## config.mk

```make
export PLATFORM = asap7
export DESIGN_NAME = rom_arbiter_flat
export DESIGN_NICKNAME = d
export VERILOG_FILES = /design/src/rtl/rom_arb_pkg.sv /design/src/rtl/rom_arbiter_if.sv /design/src/rtl/rom_rsp_slot.sv /design/src/rtl/rom_arbiter.sv /design/src/flat_wrapper.sv
export SDC_FILE = /design/constraint.sdc
export NUM_CORES = 1
export LEC_CHECK = 0
export ABC_AREA = 1
export BUFFER_PORTS_ARGS = -buffer_cell BUFx4_ASAP7_75t_R
export CAP_MARGIN = 0
export CORE_MARGIN = 2
export CORE_UTILIZATION = 48
export CORNER = TC
export DETAILED_ROUTE_END_ITERATION = 16
export PLACE_DENSITY = 0.78
export SYNTH_ARGS = -nofsm -noshare
export SYNTH_HDL_FRONTEND = slang
export SYNTH_SLANG_ARGS = --single-unit
```

## constraint.sdc

```tcl
# times in ps, capacitances in fF
create_clock -name clk -period 520 [get_ports clk]
set_input_delay 52 -clock clk [delete_from_list [all_inputs] [get_ports clk]]
set_output_delay 52 -clock clk [all_outputs]
set_load 2 [all_outputs]
```

## src/rtl/rom_arb_pkg.sv

```systemverilog
// ============================================================================
// Module  : rom_arb_pkg
// Brief   : Shared types and defaults for the program-ROM read-port arbiter.
// Rev     : 1.0  initial release
// ============================================================================
`default_nettype none

package rom_arb_pkg;

    localparam logic PORT_F = 1'b0;
    localparam logic PORT_D = 1'b1;

    localparam int AW_DEF = 6;
    localparam int DW_DEF = 32;

    typedef enum logic [0:0] {
        SLOT_EMPTY = 1'b0,
        SLOT_FULL  = 1'b1
    } slot_state_t;

endpackage

`default_nettype wire

```

## src/rtl/rom_arbiter_if.sv

```systemverilog
// ============================================================================
// Module  : rom_arbiter_if
// Brief   : Fetch/data requester handshakes plus the ROM read port.
// Rev     : 1.0  initial release
// ============================================================================
`default_nettype none

interface rom_arbiter_if #(
    parameter int AW = 6,
    parameter int DW = 32
) ();

    logic          f_req;
    logic [AW-1:0] f_ad;
    logic          f_gnt;
    logic          f_rvalid;
    logic [DW-1:0] f_rd;
    logic          f_err;
    logic          f_rready;

    logic          d_req;
    logic [AW-1:0] d_ad;
    logic          d_gnt;
    logic          d_rvalid;
    logic [DW-1:0] d_rd;
    logic          d_err;
    logic          d_rready;

    logic [AW-1:0] mem_ad;
    logic [DW-1:0] mem_rd;

    // Arbiter side
    modport slave (
        input  f_req, f_ad, f_rready, d_req, d_ad, d_rready, mem_rd,
        output f_gnt, f_rvalid, f_rd, f_err,
        output d_gnt, d_rvalid, d_rd, d_err,
        output mem_ad
    );

    // Requesters and ROM side
    modport master (
        output f_req, f_ad, f_rready, d_req, d_ad, d_rready, mem_rd,
        input  f_gnt, f_rvalid, f_rd, f_err,
        input  d_gnt, d_rvalid, d_rd, d_err,
        input  mem_ad
    );

endinterface

`default_nettype wire

```

## src/rtl/rom_rsp_slot.sv

```systemverilog
// ============================================================================
// Module  : rom_rsp_slot
// Brief   : One-entry registered response slot with rvalid/rready handshake.
// Rev     : 1.0  initial release
// ============================================================================
`default_nettype none

module rom_rsp_slot
    import rom_arb_pkg::*;
#(
    parameter int DW = 32
) (
    input  logic          clk,
    input  logic          rst_n,
    input  logic          load,
    input  logic [DW-1:0] load_rd,
    input  logic          load_err,
    input  logic          rready,
    output logic          full,
    output logic          rvalid,
    output logic [DW-1:0] rd,
    output logic          err
);

    slot_state_t   r_state;
    slot_state_t   w_state_nxt;
    logic [DW-1:0] r_rd;
    logic          r_err;

    always_ff @(posedge clk or negedge rst_n) begin
        if (!rst_n) begin
            r_state <= SLOT_EMPTY;
        end else begin
            r_state <= w_state_nxt;
        end
    end

    // A load while FULL is a reload: old response consumed, new one captured.
    always_comb begin
        w_state_nxt = r_state;
        case (r_state)
            SLOT_EMPTY: if (load) w_state_nxt = SLOT_FULL;
            SLOT_FULL: begin
                if (load)        w_state_nxt = SLOT_FULL;
                else if (rready) w_state_nxt = SLOT_EMPTY;
            end
            default:             w_state_nxt = SLOT_EMPTY;
        endcase
    end

    always_ff @(posedge clk or negedge rst_n) begin
        if (!rst_n) begin
            r_rd  <= '0;
            r_err <= 1'b0;
        end else if (load) begin
            r_rd  <= load_rd;
            r_err <= load_err;
        end
    end

    assign full   = (r_state == SLOT_FULL);
    assign rvalid = (r_state == SLOT_FULL);
    assign rd     = r_rd;
    assign err    = r_err;

endmodule

`default_nettype wire

```

## src/rtl/rom_arbiter.sv

```systemverilog
// ============================================================================
// Module  : rom_arbiter
// Brief   : Shares the program ROM read port between fetch and data requesters.
//           ARB_RR_EN defined -> round-robin; undefined -> fetch has priority.
// Rev     : 1.0  initial release
// ============================================================================
`default_nettype none

module rom_arbiter
    import rom_arb_pkg::*;
#(
    parameter int AW = AW_DEF,
    parameter int DW = DW_DEF
) (
    input  logic         clk,
    input  logic         rst_n,
    rom_arbiter_if.slave bus
);

    logic          w_f_full;
    logic          w_d_full;
    logic          w_f_elig;
    logic          w_d_elig;
    logic          w_pick_d;
    logic          w_f_gnt;
    logic          w_d_gnt;
    logic [AW-1:0] w_mem_ad;
    logic          w_mem_err;

    // A full slot can still accept when its consumer drains it this cycle.
    assign w_f_elig = bus.f_req && (!w_f_full || bus.f_rready);
    assign w_d_elig = bus.d_req && (!w_d_full || bus.d_rready);

`ifdef ARB_RR_EN
    logic r_last;

    assign w_pick_d = w_d_elig && (!w_f_elig || (r_last == PORT_F));

    always_ff @(posedge clk or negedge rst_n) begin
        if (!rst_n) begin
            r_last <= PORT_D;
        end else if (w_f_gnt) begin
            r_last <= PORT_F;
        end else if (w_d_gnt) begin
            r_last <= PORT_D;
        end
    end
`else
    assign w_pick_d = w_d_elig && !w_f_elig;
`endif

    assign w_d_gnt   = rst_n && w_pick_d;
    assign w_f_gnt   = rst_n && w_f_elig && !w_pick_d;
    assign w_mem_ad  = w_d_gnt ? bus.d_ad : bus.f_ad;
    assign w_mem_err = |w_mem_ad[1:0];

    assign bus.f_gnt  = w_f_gnt;
    assign bus.d_gnt  = w_d_gnt;
    assign bus.mem_ad = w_mem_ad;

    rom_rsp_slot #(.DW(DW)) u_f_slot (
        .clk      (clk),
        .rst_n    (rst_n),
        .load     (w_f_gnt),
        .load_rd  (bus.mem_rd),
        .load_err (w_mem_err),
        .rready   (bus.f_rready),
        .full     (w_f_full),
        .rvalid   (bus.f_rvalid),
        .rd       (bus.f_rd),
        .err      (bus.f_err)
    );

    rom_rsp_slot #(.DW(DW)) u_d_slot (
        .clk      (clk),
        .rst_n    (rst_n),
        .load     (w_d_gnt),
        .load_rd  (bus.mem_rd),
        .load_err (w_mem_err),
        .rready   (bus.d_rready),
        .full     (w_d_full),
        .rvalid   (bus.d_rvalid),
        .rd       (bus.d_rd),
        .err      (bus.d_err)
    );

endmodule

`default_nettype wire

```

## src/flat_wrapper.sv

```systemverilog
// flat-port wrapper written by rule: the top's interface ports become plain ports
module rom_arbiter_flat import rom_arb_pkg::*;
#(
    parameter int AW = AW_DEF,
    parameter int DW = DW_DEF
)
  (clk, rst_n, bus_f_req, bus_f_ad, bus_f_rready, bus_d_req, bus_d_ad, bus_d_rready, bus_mem_rd, bus_f_gnt, bus_f_rvalid, bus_f_rd, bus_f_err, bus_d_gnt, bus_d_rvalid, bus_d_rd, bus_d_err, bus_mem_ad);
  rom_arbiter_if #(.AW(AW), .DW(DW)) bus_i ();
  input  logic clk;
  input  logic rst_n;
  input wire logic [$bits(bus_i.f_req)-1:0] bus_f_req;
  input wire logic [$bits(bus_i.f_ad)-1:0] bus_f_ad;
  input wire logic [$bits(bus_i.f_rready)-1:0] bus_f_rready;
  input wire logic [$bits(bus_i.d_req)-1:0] bus_d_req;
  input wire logic [$bits(bus_i.d_ad)-1:0] bus_d_ad;
  input wire logic [$bits(bus_i.d_rready)-1:0] bus_d_rready;
  input wire logic [$bits(bus_i.mem_rd)-1:0] bus_mem_rd;
  output wire logic [$bits(bus_i.f_gnt)-1:0] bus_f_gnt;
  output wire logic [$bits(bus_i.f_rvalid)-1:0] bus_f_rvalid;
  output wire logic [$bits(bus_i.f_rd)-1:0] bus_f_rd;
  output wire logic [$bits(bus_i.f_err)-1:0] bus_f_err;
  output wire logic [$bits(bus_i.d_gnt)-1:0] bus_d_gnt;
  output wire logic [$bits(bus_i.d_rvalid)-1:0] bus_d_rvalid;
  output wire logic [$bits(bus_i.d_rd)-1:0] bus_d_rd;
  output wire logic [$bits(bus_i.d_err)-1:0] bus_d_err;
  output wire logic [$bits(bus_i.mem_ad)-1:0] bus_mem_ad;
  assign bus_i.f_req = bus_f_req;
  assign bus_i.f_ad = bus_f_ad;
  assign bus_i.f_rready = bus_f_rready;
  assign bus_i.d_req = bus_d_req;
  assign bus_i.d_ad = bus_d_ad;
  assign bus_i.d_rready = bus_d_rready;
  assign bus_i.mem_rd = bus_mem_rd;
  assign bus_f_gnt = bus_i.f_gnt;
  assign bus_f_rvalid = bus_i.f_rvalid;
  assign bus_f_rd = bus_i.f_rd;
  assign bus_f_err = bus_i.f_err;
  assign bus_d_gnt = bus_i.d_gnt;
  assign bus_d_rvalid = bus_i.d_rvalid;
  assign bus_d_rd = bus_i.d_rd;
  assign bus_d_err = bus_i.d_err;
  assign bus_mem_ad = bus_i.mem_ad;
  rom_arbiter #(.AW(AW), .DW(DW)) u_core (.clk(clk), .rst_n(rst_n), .bus(bus_i));
endmodule
```

==> results_dict.tcl, run 1 <==
set metrics [dict create \
    leakage_nw 44.8 \
    viasPerCell 6.01 \
    cp.required_ps 468 \
    grt_use_total 0.0722 \
    crit_chain "OAI21x1 > BUFx3 > INVx2 > OAI21x1 > AND2x2 > BUFx4" \
    fin_skew_ps 4.55 \
    fin_crit_sh 0.765 \
    r2r_slack_ps 187 \
    hold_buffers 1 \
    max_freq_mhz 2510 \
    drt_iter0_drc 119 \
    num-fill-cells 520 \
    drc 0 \
    ys_seq_elements 68 \
    reg2reg_to "u_core.u_d_slot.rd[23]" \
    pwr_density_cell_nw_per_um2 6540 \
    synth_area_leaders "DFFASRHQNx1 55%, AND3x1 11%, INVx1 7.9%, AO21x1 7.3%, AO21x2 6.6%" \
    layout.nets 570 \
    crit_type "flip-flop to output port" \
    cp-startpoint "u_core.u_f_slot.full" \
    cts.sinks 68 \
    wl_mm 1.17 \
    synth_most_common_cell "INVx1" \
    crit_top_cell "OAI21x1" \
    grt_pass1_wl_mm 1.79 \
    relSlewSlack 0.347 \
    routedWlPerCell_um 1.96 \
    outcome "finished, final reports clean" \
    initial_utilization 0.506 \
    worst_pin_slew_ps 209 \
    avgSynthCellArea_um2 0.141 \
    cts_tree "built" \
    grt_overflow 0 \
    async_reset_ff_frac 1.00 \
    synth_area_um2 46.7 \
    synth_warnings 1 \
    yosysTopAreaCell "DFFASRHQNx1" \
    critPathArrivalTime_ps 346 \
    grt_max_degree 72 \
    synth_ff_type "DFFASRHQNx1" \
    yosys-top-cells-count "84 x INVx1, 68 x DFFASRHQNx1, 57 x AND3x1, 39 x AO21x1, 30 x AO21x2" \
    vias 3568 \
    power_mw 0.418 \
    synth_cell_type_count 23 \
    clk_pin_slew_ps 33 \
    hold_class "primary input to asynchronous set/reset pin" \
    routed-wl-m4_um 165 \
    critPathSlowestCell "DFFASRHQNx1" \
    cap_violations 0 \
    n_antenna_cell 0 \
    m3_length_um 502 \
    cts_htree_levels 3 \
    dpl_cell_area_um2 62.4 \
    dieWidth_um 13.9 \
    cts_buffer_depth 2 \
    rsz0062_at_grt "no" \
    ff2ff_path_depth 5 \
    drt-m2-wl_um 427 \
    drt_pass1_iterations 4 \
    routabilityCongestion 0.588 \
    dpl.hpwl_um 889 \
    worstPathMaxFanout 30 \
    yosysTopAreaCellShare 0.552 \
    cts_resized 0 \
    die_y_um 13.9 \
    synth-seq-area-share 0.552 \
    worst_setup_path_start_kind "flip-flop" \
    io_buffer_count 125 \
    area_growth_pct 36.7 \
    ir_drop_uv 2010 \
    io_pins 126 \
    ant_nets 0 \
    post-cts-setup-buffers 0 \
    worstSkewPairLatency_ps 61 \
    crit_family "buffers and inverters" \
    die_area_um2 192 \
    timing.final.crit_period_ps 398 \
    rows 35 \
    slew_viol_final 0 \
    timing.rr.start "u_core.u_d_slot.full" \
    drive_gt1_frac 0.355 \
    setup_violations 0 \
    worst-path-buf-inv 3 \
    synthCells 331 \
    final_hold_viol_count 0 \
    cts_root_buffer "BUFx2" \
    cts_buffers 9 \
    core_um2 92.4 \
    tns_ps 0 \
    grt_pass1_vias 3258 \
    fin_area_um2 63.9 \
    critPathCaptureType "output port" \
    slowest_delay_ps 76 \
]
==> stage by stage <==
| stage | instances | hold slack, ps | util | setup slack [ps] |
|---|---|---|---|---|
| finish | 594 | 8.24 | 0.691 | 122 |
| global route | 594 | 4.30 | 0.691 | 104 |
| CTS | 593 | 2.85 | 0.691 | 123 |
| detailed placement | 577 | 64.2 | 0.675 | 159 |
| global placement | 577 | 62.8 | 0.675 | 167 |
| floorplan | 398 | 30.8 | - | 263 |
==> layout by cell type, fill, tap and decap left out, types with 2 or more instances in the layout <==
cell type | synthesis | routed
BUFx4 | 0 | 125
INVx1 | 84 | 84
DFFASRHQNx1 | 68 | 68
TIEHIx1 | 1 | 68
AND3x1 | 57 | 57
AO21x1 | 39 | 39
AO21x2 | 30 | 30
BUFx2 | 8 | 14
NOR2x1 | 13 | 13
OAI21x1 | 4 | 4
BUFx3 | 6 | 4
NAND2x2 | 2 | 2
INVx2 | 2 | 2
NAND3x1 | 2 | 2
AND2x2 | 2 | 2
AOI21x1 | 2 | 2
==> logic make-up (layout without fill, tap and decap cells) <==
family	Yosys count	after routing	share of synthesized area
buffers and inverters	107	233	0.135
AND/OR/NAND/NOR	79	79	0.156
AO/OA/AOI/OAI	76	76	0.157
flip-flops	68	68	0.552
other	1	68	0.000936
==> where the power goes <==
group	internal (mW)	switching [mW]	total [mW]
registers	0.162	0.00859	0.171
logic	0.0833	0.0749	0.158
clock network	0.0381	0.0509	0.0890
==> registers in the layout, summed over array words and instances, names as in the netlist <==
| name | cells |
|---|---|
| u_core.u_d_slot.rd | 32 |
| u_core.u_f_slot.rd | 32 |
| u_core.u_d_slot.err | 1 |
| u_core.u_d_slot.full | 1 |
| u_core.u_f_slot.err | 1 |
| u_core.u_f_slot.full | 1 |
==> metal layers <==
metal / GRT usage / part of all wire
M2: 0.157 / 0.37
M3: 0.127 / 0.43
M4: 0.0439 / 0.14
M5: 0.0312 / 0.063
M6: 0 / 0
M7: 0 / 0
==> how the worst max path moves through the flow <==
stage	slack (ps)	cells after the start	end
3_5_place_dp	159	6	u_core.u_d_slot.rd[16]
5_1_grt	104	6	bus_mem_ad[1]
6_report	122	6	bus_mem_ad[1]
3_3_place_gp	167	6	u_core.u_d_slot.rd[9]
4_1_cts	123	6	bus_mem_ad[1]
2_1_floorplan	263	5	bus_mem_ad[2]
==> area by class of cell <==
class | count | area (um2) | area share
repair buffers | 131 | 13.3 | 0.208
inverters | 87 | 3.88 | 0.0607
multi-input cells | 155 | 14.6 | 0.229
tie cells | 68 | 2.97 | 0.0466
clock inverters | 1 | 0.0729 | 0.00114
flip-flops and latches | 68 | 25.8 | 0.404
clock buffers | 14 | 1.25 | 0.0196
well taps | 70 | 2.04 | 0.0320
(Power assumes the default switching activity.)
==> inputs of run 2 (changes only) <==
--- a/config.mk
+++ b/config.mk
@@ -5,14 +5,14 @@
 export SDC_FILE = /design/constraint.sdc
 export NUM_CORES = 1
 export LEC_CHECK = 0
-export ABC_AREA = 1
+export ABC_AREA = 0
 export BUFFER_PORTS_ARGS = -buffer_cell BUFx4_ASAP7_75t_R
 export CAP_MARGIN = 0
 export CORE_MARGIN = 2
-export CORE_UTILIZATION = 48
+export CORE_UTILIZATION = 46
 export CORNER = TC
 export DETAILED_ROUTE_END_ITERATION = 16
-export PLACE_DENSITY = 0.78
+export PLACE_DENSITY = 0.79
 export SYNTH_ARGS = -nofsm -noshare
 export SYNTH_HDL_FRONTEND = slang
 export SYNTH_SLANG_ARGS = --single-unit
==> constraint.sdc (replaced) <==
# times in ps, capacitances in fF
create_clock -name clk -period 350 [get_ports clk]
set_input_delay 35 -clock clk [delete_from_list [all_inputs] [get_ports clk]]
set_output_delay 35 -clock clk [all_outputs]
set_load 2 [all_outputs]
==> run 2 against run 1 <==
  * Register-to-register slack worse by 110 ps
  * Core utilization down 0.74 points
  * Clock skew up 0.75 ps
  * Synthesized cell count down 6.3%
  * Largest power group unchanged
  * Largest cell class unchanged
  * Combinational power up 47%
  * Sequential power up 49%
  * Sequential share of layout area up 0.44 points
==> results_dict.tcl, run 2 <==
set metrics [dict create \
    relSlewSlack 0.640 \
    layout.nets 558 \
    setup_violations 0 \
    drc 0 \
    grt_overflow 0 \
    ir_drop_uv 2920 \
    async_reset_ff_frac 1.00 \
    worstPathMaxFanout 39 \
    fin_crit_sh 0.958 \
    pwr_density_cell_nw_per_um2 10100 \
    cts_htree_levels 3 \
    worstSkewPairLatency_ps 62 \
    crit_chain "OA211x2 > BUFx5 > AND3x1 > AO21x1 > BUFx4" \
    synth_ff_type "DFFASRHQNx1" \
    synth_area_um2 44.7 \
    outcome "finished, final reports clean" \
    hold_start "bus_mem_rd[9]" \
    rsz0062_at_grt "no" \
    timing.final.crit_period_ps 335 \
    die_y_um 13.9 \
    drt_iter0_drc 98 \
    wl_mm 1.17 \
    ff2ff_path_depth 3 \
    final_common_cell "BUFx4" \
    yosysTopAreaCell "DFFASRHQNx1" \
    cts_buffers 9 \
    worst_setup_path_start_kind "flip-flop" \
    viasPerCell 5.94 \
    timing.rr.start "u_core.u_f_slot.full" \
    num-fill-cells 517 \
    cts.sinks 68 \
    fin_skew_ps 5.30 \
    synthCells 310 \
    critPathSlowestCell "DFFASRHQNx1" \
    cap_violations 0 \
    dieWidth_um 13.9 \
    worst_pin_slew_ps 115 \
    slowest_delay_ps 70 \
    r2r_slack_ps 78 \
    crit_type "flip-flop to output port" \
    synth-seq-area-share 0.576 \
    n_antenna_cell 0 \
    tns_ps 0 \
    die_area_um2 192 \
    final_hold_viol_count 0 \
    ant_nets 0 \
    reg2reg_to "u_core.u_f_slot.rd[1]" \
    dpl.hpwl_um 894 \
    routabilityCongestion 0.571 \
    regArea_um2 25.8 \
    max_freq_mhz 2980 \
    hold_class "primary input to flip-flop" \
    synth_cell_type_count 18 \
    cp.required_ps 315 \
    critPathArrivalTime_ps 300 \
    routedWlPerCell_um 2.00 \
    instances_no_fill 583 \
    synth_most_common_cell "INVx1" \
    hold-path-endpoint "u_core.u_d_slot.rd[9]" \
    slew_viol_final 0 \
    drt_pass1_iterations 4 \
    hold_depth 3 \
    clk_pin_slew_ps 37 \
    synth_warnings 1 \
    rows 35 \
    area_growth_pct 41.2 \
    cts_tree "built" \
    numPlacedInstances 559 \
    synth_area_leaders "DFFASRHQNx1 58%, AO21x1 12%, AND3x1 7.0%, INVx1 6.8%, AND2x2 6.3%" \
    grt_use_total 0.0731 \
    cts_buffer_depth 2 \
    avgSynthCellArea_um2 0.144 \
    yosys-top-cells-count "70 x INVx1, 68 x DFFASRHQNx1, 61 x AO21x1, 36 x AND3x1, 32 x AND2x2" \
    cts_root_buffer "BUFx2" \
    initial_utilization 0.484 \
    yosysTopAreaCellShare 0.576 \
    io_pins 126 \
    ys_seq_elements 68 \
    grt_pass1_wl_mm 1.80 \
    multi_input_area_um2 13.6 \
    io_buffer_count 125 \
    grt_pass1_vias 3392 \
    mostFrequentLayoutCells "125 x BUFx4, 70 x INVx1, 68 x DFFASRHQNx1, 68 x TIEHIx1, 61 x AO21x1" \
    leakage_nw 46.3 \
    drive_gt1_frac 0.402 \
    critPathCaptureType "output port" \
    core_um2 92.4 \
    vias 3465 \
    grt_max_degree 41 \
]
==> run 2: cell count changes in the layout (fill, tap and decap cells not counted), moves of 3 or more <==
cell | previous run | this run
AO21x1 | 39 | 61
NOR2x1 | 13 | 0
BUFx2 | 14 | 17
AND2x2 | 2 | 32
AND3x1 | 57 | 36
INVx1 | 84 | 70
AO21x2 | 30 | 10
OA21x2 | 0 | 4
==> run 2: cell families after synthesis <==
kind of cell	Yosys count	share of synthesized area
other	1	0.000978
DFF	68	0.576
and+or+nand+nor	71	0.140
buffers and inverters	90	0.118
AOI/OAI and AO/OA	80	0.164
==> run 2: metal layers <==
| metal | vias up | global-route usage | wire (um) |
|---|---|---|---|
| M1 | 1290 | - | - |
| M2 | 1838 | 0.138 | 388 |
| M3 | 256 | 0.135 | 521 |
| M4 | 81 | 0.0504 | 164 |
| M5 | 0 | 0.0399 | 92 |
| M6 | 0 | 0 | 0 |
| M7 | - | 0 | 0 |
==> run 2: final cells by class <==
class                      count  share of cell area
tap                           70              0.0323
multi-input combinational    151               0.216
clock inverter                 2             0.00254
sequential                    68               0.408
timing repair buffer         139               0.221
clock buffer                  14              0.0235
tie                           68              0.0471
inverter                      71              0.0496
==> run 2: critical path, delay by kind of cell (launching register included) <==
| kind | cells | cell delay, ps |
|---|---|---|
| buf+inv | 2 | 73 |
| flops | 1 | 70 |
| compound gates | 2 | 64 |
| simple gates | 1 | 28 |
==> run 2: power by group <==
part / switching [mW] / internal, mW / total (mW)
Combinational: 0.107 / 0.124 / 0.232
Sequential: 0.0130 / 0.241 / 0.254
Clock: 0.0814 / 0.0738 / 0.155
Total: 0.202 / 0.439 / 0.641
==> run 2: through the flow <==
step	utilization	total power [mW]	cell area [um2]	hold WS (ps)	setup slack, ps
final	0.684	0.641	63.2	5.24	14.8
after global routing	0.684	0.662	63.2	0.0481	2.41
after CTS	0.681	0.644	62.9	1.61	9.24
after detailed placement	0.659	0.492	60.9	55.7	73.9
after global placement	0.659	0.490	60.9	55.0	77.9
after floorplan	-	0.382	47.7	13.8	126
==> run 2: worst max-delay path by stage <==
stage / start / to / slack (ps) / cells past startpoint
2_1_floorplan: u_core.u_f_slot.full / bus_mem_ad[0] / 126 / 4
3_3_place_gp: u_core.u_d_slot.full / bus_mem_ad[5] / 78 / 5
3_5_place_dp: u_core.u_d_slot.full / bus_mem_ad[2] / 74 / 5
4_1_cts: u_core.u_d_slot.full / bus_mem_ad[0] / 9 / 5
5_1_grt: u_core.u_d_slot.full / bus_mem_ad[0] / 2 / 5
6_report: u_core.u_d_slot.full / bus_mem_ad[0] / 15 / 5
==> run 2: what timing repair did <==
| item | in CTS | in global routing |
|---|---|---|
| pin swaps | 0 | 0 |
| setup buffers | 0 | 1 |
| setup endpoints to repair | 1 | 6 |
| gates resized for setup | 2 | 1 |
| hold endpoints to repair | 4 | 2 |
| hold buffers | 5 | 2 |
==> inputs of run 3 (changes only) <==
--- a/config.mk
+++ b/config.mk
@@ -11,7 +11,9 @@
 export CORE_MARGIN = 2
 export CORE_UTILIZATION = 46
 export CORNER = TC
+export CTS_BUF_LIST = BUFx16f_ASAP7_75t_R
 export DETAILED_ROUTE_END_ITERATION = 16
+export GPL_TIMING_DRIVEN = 0
 export PLACE_DENSITY = 0.79
 export SYNTH_ARGS = -nofsm -noshare
 export SYNTH_HDL_FRONTEND = slang
==> run 3 against run 2 <==
  * Final cell count rose by 0.69%
  * Count of clock-buffer cells in the layout shrank 5
  * Clock power rose by 79%
  * First-iteration DRC count unchanged
  * Largest cell class unchanged
==> results_dict.tcl, run 3 (synthesized netlist as in run 2, its figures left out) <==
set metrics [dict create \
    outcome "finished, final reports clean" \
    cp.required_ps 315 \
    critPathSlowestCell "OA211x2" \
    mostFrequentLayoutCells "124 x BUFx4, 70 x INVx1, 68 x DFFASRHQNx1, 68 x TIEHIx1, 61 x AO21x1" \
    initial_utilization 0.484 \
    timing.final.crit_period_ps 332 \
    viasPerCell 5.92 \
    ff2ff_path_depth 6 \
    clk_pin_slew_ps 10 \
    io_pins 126 \
    grt_pass1_wl_mm 1.78 \
    routedWlPerCell_um 1.96 \
    vias 3473 \
    critPathArrivalTime_ps 297 \
    leakage_nw 51.6 \
    cts_root_buffer "BUFx16f" \
    ant_nets 0 \
    slew_viol_final 0 \
    core_um2 92.4 \
    critPathCaptureType "output port" \
    fin_crit_sh 0.949 \
    rsz0062_at_grt "no" \
    drc 0 \
    routabilityCongestion 0.568 \
    setup_violations 0 \
    grt_pass1_vias 3350 \
    cap_violations 0 \
    hold_class "primary input to asynchronous set/reset pin" \
    worst_setup_path_start_kind "primary input" \
    grt_use_total 0.0724 \
    layout.nets 564 \
    crit_chain "BUFx4f > OA211x2 > BUFx2 > AND3x1 > AO21x1 > BUFx4" \
    cts_buffer_depth 2 \
    wl_mm 1.15 \
    drt_iter0_drc 98 \
    cts_buffers 9 \
    worstPathMaxFanout 71 \
    die_area_um2 192 \
    dpl.hpwl_um 901 \
    io_buffer_count 125 \
    drt_pass1_iterations 4 \
    power_mw 0.770 \
    die_y_um 13.9 \
    worst_pin_slew_ps 178 \
    dieWidth_um 13.9 \
    area_growth_pct 47.0 \
    grt_max_degree 72 \
    max_freq_mhz 3010 \
    worstSkewPairLatency_ps 46 \
    n_antenna_cell 0 \
    cts_tree "built" \
    dpl_cell_area_um2 62.5 \
    rows 35 \
    crit_type "primary input to output port" \
    pwr_density_cell_nw_per_um2 11700 \
    ir_drop_uv 5250 \
    final_hold_viol_count 0 \
    slowest_delay_ps 85 \
    relSlewSlack 0.443 \
    fin_area_um2 65.8 \
    fin_skew_ps 4.22 \
    grt_overflow 0 \
    final_common_cell "BUFx4" \
    tns_ps 0 \
    cts_htree_levels 3 \
    cts.sinks 68 \
    drive_gt1_frac 0.406 \
]
-- run 3: changes by cell type in the layout (fill, tap and decap cells not counted), sizes merged --
cell,delta
INV,+3
BUF,+1
-- run 3: per-layer routing --
layer	wire length (um)	GRT usage	vias to the layer above
M2	395	0.144	1829
M6	0	0	0
M7	0	0	-
M4	159	0.0498	82
M1	-	-	1300
M5	79	0.0347	2
M3	513	0.132	260
-- run 3: timing repair --
| item | CTS | global route |
|---|---|---|
| hold buffers | 0 | 0 |
| endpoints found under the setup margin | 0 | 6 |
| setup buffers | 0 | 1 |
| resized for setup | 0 | 1 |
-- run 3: report_power, final --
part | total (mW) | internal [mW] | switching (mW) | leakage (nW)
clock | 0.278 | 0.179 | 0.0983 | 4.89
combinational | 0.235 | 0.128 | 0.108 | 35.1
sequential | 0.257 | 0.244 | 0.0130 | 11.6
total | 0.770 | 0.552 | 0.219 | 51.6
-- run 3: critical path: cells and delay by family --
family	cells	cell delay, ps
AO/OA/AOI/OAI	2	106
buffers and inverters	3	112
AND/OR/NAND/NOR	1	23
-- run 3: path summary, 6_finish.rpt --
| check | startpoint | to | slack, ps |
|---|---|---|---|
| max in group asynchronous | rst_n | u_core.u_d_slot.rd[25] | 294 |
| worst max register to register | u_core.u_d_slot.full | u_core.u_d_slot.rd[0] | 113 |
| min in group clk | bus_d_rready | u_core.u_d_slot.full | 6 |
| worst max-delay path | rst_n | bus_mem_ad[3] | 18 |
| worst min-delay path | rst_n | u_core.u_d_slot.rd[10] | 3 |
| worst min register to register | u_core.u_d_slot.full | u_core.u_d_slot.full | 62 |
-- run 3: area by class of cell --
type / count / area (um2)
Clock inverter: 5 / 0.306
Tap cell: 70 / 2.04
Fill cell: 512 / 26.6
Sequential cell: 68 / 25.8
Clock buffer: 9 / 2.89
Inverter: 71 / 3.13
Multi-Input combinational cell: 151 / 13.6
Buffer: 19 / 2.16
Tie cell: 68 / 2.97
Timing Repair Buffer: 126 / 12.9
-- run 3: through the flow --
| step | instances | setup WS, ps | utilization | hold WS (ps) |
|---|---|---|---|---|
| after floorplan | 377 | 126 | - | 13.8 |
| after global placement | 572 | 4.89 | 0.676 | 54.5 |
| after detailed placement | 572 | 5.02 | 0.676 | 54.7 |
| after CTS | 586 | 3.88 | 0.711 | 4.81 |
| after global routing | 587 | 4.96 | 0.712 | 4.90 |
| final | 587 | 17.7 | 0.712 | 2.79 |
